### src/rtl/mult_arbiter.sv
// Two-port round-robin arbiter that shares one sequential multiplier, latching the
// winner's operands, sequencing start/ready, and aborting stalled operations.
module mult_arbiter #(
    parameter int NBits   = 8,
    parameter int TIMEOUT = 64
) (
    input  logic                 clk,
    input  logic                 reset,
    input  logic                 req0,
    input  logic                 req1,
    input  logic [NBits-1:0]     a0,
    input  logic [NBits-1:0]     b0,
    input  logic [NBits-1:0]     a1,
    input  logic [NBits-1:0]     b1,
    output logic                 done0,
    output logic                 done1,
    output logic                 err0,
    output logic                 err1,
    output logic [2*NBits-1:0]   result,
    output logic                 result_sign,
    output logic                 busy,
    output logic                 mult_start,
    output logic [NBits-1:0]     mult_multiplier,
    output logic [NBits-1:0]     mult_multiplicand,
    input  logic [2*NBits-1:0]   mult_product,
    input  logic                 mult_ready,
    input  logic                 mult_sign
);
    localparam int CW = $clog2(TIMEOUT + 1);

    typedef enum logic [2:0] {
        S_IDLE      = 3'd0,
        S_LAUNCH    = 3'd1,
        S_WAIT_LOW  = 3'd2,
        S_WAIT_HIGH = 3'd3,
        S_DELIVER   = 3'd4
    } state_t;

    state_t             state_q, state_d;
    logic               owner_q, owner_d;
    logic               last_q, last_d;
    logic [NBits-1:0]   opa_q, opa_d;
    logic [NBits-1:0]   opb_q, opb_d;
    logic [CW-1:0]      cnt_q, cnt_d;
    logic [2*NBits-1:0] result_q, result_d;
    logic               sign_q, sign_d;
    logic               start_q, start_d;
    logic               done0_q, done0_d, done1_q, done1_d;
    logic               err0_q, err0_d, err1_q, err1_d;
    logic               busy_q, busy_d;
    logic               grant1_s;
    logic               expired_s;

    // On a tie the requester that did not win last time takes the grant.
    assign grant1_s  = req1 & (~req0 | ~last_q);
    assign expired_s = (cnt_q == CW'(TIMEOUT - 1));

    // Next-state, datapath and pulse generation; pulses are registered so they
    // appear in the cycle of the state they belong to.
    always_comb begin
        state_d  = state_q;
        owner_d  = owner_q;
        last_d   = last_q;
        opa_d    = opa_q;
        opb_d    = opb_q;
        cnt_d    = cnt_q;
        result_d = result_q;
        sign_d   = sign_q;
        start_d  = 1'b0;
        done0_d  = 1'b0;
        done1_d  = 1'b0;
        err0_d   = 1'b0;
        err1_d   = 1'b0;
        case (state_q)
            S_IDLE: begin
                if (req0 | req1) begin
                    owner_d = grant1_s;
                    last_d  = grant1_s;
                    opa_d   = grant1_s ? a1 : a0;
                    opb_d   = grant1_s ? b1 : b0;
                    start_d = 1'b1;
                    state_d = S_LAUNCH;
                end else begin
                    state_d = S_IDLE;
                end
            end
            S_LAUNCH: begin
                cnt_d   = '0;
                state_d = S_WAIT_LOW;
            end
            S_WAIT_LOW: begin
                cnt_d = cnt_q + CW'(1);
                if (expired_s) begin
                    err0_d  = ~owner_q;
                    err1_d  = owner_q;
                    state_d = S_IDLE;
                end else if (!mult_ready) begin
                    state_d = S_WAIT_HIGH;
                end else begin
                    state_d = S_WAIT_LOW;
                end
            end
            S_WAIT_HIGH: begin
                cnt_d = cnt_q + CW'(1);
                // A ready arriving in the last allowed cycle still completes.
                if (mult_ready) begin
                    result_d = mult_product;
                    sign_d   = mult_sign;
                    done0_d  = ~owner_q;
                    done1_d  = owner_q;
                    state_d  = S_DELIVER;
                end else if (expired_s) begin
                    err0_d  = ~owner_q;
                    err1_d  = owner_q;
                    state_d = S_IDLE;
                end else begin
                    state_d = S_WAIT_HIGH;
                end
            end
            S_DELIVER: begin
                state_d = S_IDLE;
            end
            default: begin
                state_d = S_IDLE;
            end
        endcase
        busy_d = (state_d != S_IDLE);
    end

    // State and output registers with synchronous reset.
    always_ff @(posedge clk) begin
        if (reset) begin
            state_q  <= S_IDLE;
            owner_q  <= 1'b0;
            last_q   <= 1'b1;
            opa_q    <= '0;
            opb_q    <= '0;
            cnt_q    <= '0;
            result_q <= '0;
            sign_q   <= 1'b0;
            start_q  <= 1'b0;
            done0_q  <= 1'b0;
            done1_q  <= 1'b0;
            err0_q   <= 1'b0;
            err1_q   <= 1'b0;
            busy_q   <= 1'b0;
        end else begin
            state_q  <= state_d;
            owner_q  <= owner_d;
            last_q   <= last_d;
            opa_q    <= opa_d;
            opb_q    <= opb_d;
            cnt_q    <= cnt_d;
            result_q <= result_d;
            sign_q   <= sign_d;
            start_q  <= start_d;
            done0_q  <= done0_d;
            done1_q  <= done1_d;
            err0_q   <= err0_d;
            err1_q   <= err1_d;
            busy_q   <= busy_d;
        end
    end

    assign done0             = done0_q;
    assign done1             = done1_q;
    assign err0              = err0_q;
    assign err1              = err1_q;
    assign result            = result_q;
    assign result_sign       = sign_q;
    assign busy              = busy_q;
    assign mult_start        = start_q;
    assign mult_multiplier   = opa_q;
    assign mult_multiplicand = opb_q;
endmodule
### config.mk
export PLATFORM = asap7
export DESIGN_NAME = mult_arbiter
export DESIGN_NICKNAME = d
export VERILOG_FILES = /design/src/rtl/mult_arbiter.sv
export SDC_FILE = /design/constraint.sdc
export NUM_CORES = 1
export LEC_CHECK = 0
export BUFFER_PORTS_ARGS = -buffer_cell BUFx2_ASAP7_75t_R
export CAP_MARGIN = 25
export CORE_ASPECT_RATIO = 1.75
export CORE_MARGIN = 2.5
export CORE_UTILIZATION = 51
export CORNER = TC
export DETAILED_ROUTE_END_ITERATION = 10
export GPL_ROUTABILITY_DRIVEN = 0
export HOLD_SLACK_MARGIN = 8.0
export PLACE_DENSITY = 0.9
export SYNTH_ARGS = -nofsm -noshare
export SYNTH_HDL_FRONTEND = slang
export SYNTH_SLANG_ARGS = --single-unit
### constraint.sdc
# times in ps, capacitances in fF
create_clock -name clk -period 240 [get_ports clk]
set_input_delay 12 -clock clk [delete_from_list [all_inputs] [get_ports clk]]
set_output_delay 12 -clock clk [all_outputs]
set_load 3 [all_outputs]
==> results.toml <==
[synth]
avgSynthCellArea_um2 = 0.127
yosys-top-cells-count = "51 x DFFHQNx1, 49 x INVx1, 37 x OA21x2"
yosysTopAreaCell = "DFFHQNx1"
netlist_top_cells_area = "DFFHQNx1 43%, OA21x2 11%, OA211x2 7.1%, INVx1 6.2%, NAND2x1 5.3%"
yosys.cell_types.count = 28
yosys.area_share.adder_pct = 0
netlist_instances = 272
synth_compound_gate_area_share_pct = 25.6
synth_top_area_share_pct = 43.2
synthArstFlopShare_pct = 0
yosys_warnings = 1
synth_xor_area_share_pct = 0.931
yosysSeqAreaShare_pct = 43.2
synthMostInstantiatedCell = "DFFHQNx1"
synth_nets = 326
synth_flop_cell = "DFFHQNx1"
ys_ff_latch = 51
yosys.area_share.simple_pct = 18.7
synth_comb_area_leader = "compound AO/OA/AOI/OAI gates"
netlist_area_um2 = 34.5

[sta]
slew_headroom_pct = 78.7
rsz0062_at_grt = "no"
setup_violations = 0
fin_tns_setup_ps = 0
tightest_slew_ps = 68.1
skew_ps = 5.24
hold_viol = 0
fmaxAchievable_mhz = 4310
worst_slack_ps = 8.13
hold_slack_ps = 10.4
final_max_slew_viol_count = 0
finalCritPeriodShare_pct = 96.6
fin_crit_ps = 232

[floorplanning]
die_h_um = 15.9
io_pins = 93
row_count = 39
core_um2 = 64.8
die_w_um = 11.2
die_area_um2 = 178
initial_core_util_pct = 53.1

[drt]
routed_via_density = 5.88
drt_iter0_markers = 55
wl_m2_um = 307
routed_wl_um = 1060
vias = 3255
drc_errors = 0
firstDrtPassIters = 4
avgRoutedWirePerCell_um = 1.91
wl_m3_um = 526
dr_wl_m4_um = 160
ant_nets = 0

[final_layout]
fillers = 238
layout-drive-gt1-share_pct = 63.9
diodes = 0
fin_nets = 529
area_delta_synth_final_pct = 50.3

[global_routing]
grt_remaining_overflow = 0
grt_pass1_wl_um = 1560
grt_max_degree = 39
track_usage_pct = 6.91
grt_pass1_vias = 3209

[critical_path]
cp.required_ps = 288
critPathCaptureType = "register"
r2r_slack_ps = 8
setup.worst_path.class = "reg -> reg"
cpPeakStageDelay_ps = 68
path_max_fanout = 12
r2r_cells = 5
cp_slowest_cell = "DFFHQNx1"
startpoint_type = "register"
arrival_ps = 280
path_cells = "OA211x2 -> NAND2x2 -> BUFx6f -> AO21x1 -> OA21x2"

[outcome]
status = "finished, final reports clean"

[clocking]
clkTransAtPathRegs_ps = 47
htree_num_levels = 2
clock_latency_ps = 57
tritoncts = "built"
cts_resized = 0
cts_made_buffers = 5
cts_buffer_depth = 2
cts_root_buf = "BUFx2"
numClockSinks = 51

[power]
p_leak_nw = 48.5
vdd_drop_max_uv = 4120
cellPowerDensity_nw_per_um2 = 12500
totalPowerFinal_mw = 0.649

[placement]
post-place-ws_ps = 21.8
dp_hpwl_um = 672
port_buffers = 92

[hold_path]
min_path_type = "in -> reg"
hold_depth = 5

[flow_run]
timing.max_cap.violations = 0
worst max-delay path: cells and delay by family, from the launching register on:
kind / cells / cell delay, ps
DFF: 1 / 68
AOI/OAI and AO/OA: 3 / 90
and+or+nand+nor: 1 / 35
buffers and inverters: 1 / 28
layer usage:
metal	global-route usage [%]	up-vias
M1	-	1289
M2	11.4	1654
M3	14.9	258
M4	4.70	52
M5	2.63	2
M6	0	0
M7	0	-
flip-flops by register name, summed over array words and instances (netlist names), 3 cells and up:
signal / flops
state_q: 3
mult_multiplier: 8
mult_multiplicand: 8
cnt_q: 7
result: 16
power by group:
| part | total (mW) | switching [mW] | leakage, nW | internal, mW |
|---|---|---|---|---|
| Sequential | 0.290 | 0.00894 | 11.3 | 0.281 |
| Combinational | 0.210 | 0.0966 | 35.9 | 0.113 |
| Clock | 0.149 | 0.0827 | 1.21 | 0.0662 |
area by class of cell:
class	count	area (µm²)	area share, %
clock buffers	6	0.802	1.55
clock inverters	2	0.146	0.282
inverters	51	2.26	4.36
multi-input cells	156	15.6	30.1
flip-flops and latches	51	14.9	28.7
well taps	78	2.27	4.39
repair buffers	210	15.8	30.6
placed cells by master (no fill, tap or decap):
cell type,n
AND2x2,19
AND2x4,1
AND3x1,4
AND4x1,3
AO21x1,19
AOI21x1,5
BUFx10,1
BUFx2,202
BUFx24,1
BUFx3,8
BUFx6f,4
DFFHQNx1,51
INVx1,49
INVx2,2
INVx3,2
NAND2x1,21
NAND2x2,1
NAND3x1,1
NOR2x1,6
NOR3x1,1
OA211x2,21
OA21x2,37
OAI21x1,3
OR2x2,1
OR3x1,7
OR4x1,2
OR4x2,2
XNOR2x2,1
XOR2x2,1
kinds of logic (layout without fill, tap and decap cells):
kind of cell              Yosys count  in the layout
xor gates and xnor gates            2              2
DFF                                51             51
buffers and inverters              65            269
and+or+nand+nor                    69             69
AOI/OAI and AO/OA                  85             85
metrics by stage:
step / area [µm²] / instances / util, %
after floorplan: 34.5 / 272 / -
after global placement: 42.8 / 438 / 66.0
after detailed placement: 42.8 / 438 / 66.0
after CTS: 51.1 / 547 / 78.8
after global routing: 51.8 / 554 / 79.9
final: 51.8 / 554 / 79.9
timing repair:
item,4_1_cts,5_1_grt
setup endpoints to repair,0,5
hold buffers,101,4
hold endpoints to repair,46,4
setup buffers,0,3
worst paths after layout:
check                           startpoint                  to
worst max register to register  state_q[2]  mult_multiplier[5]
worst min-delay path            mult_ready          state_q[0]
worst max-delay path            state_q[2]  mult_multiplier[5]
worst min register to register     owner_q                err0
Power figures use the tool's default switching activity.
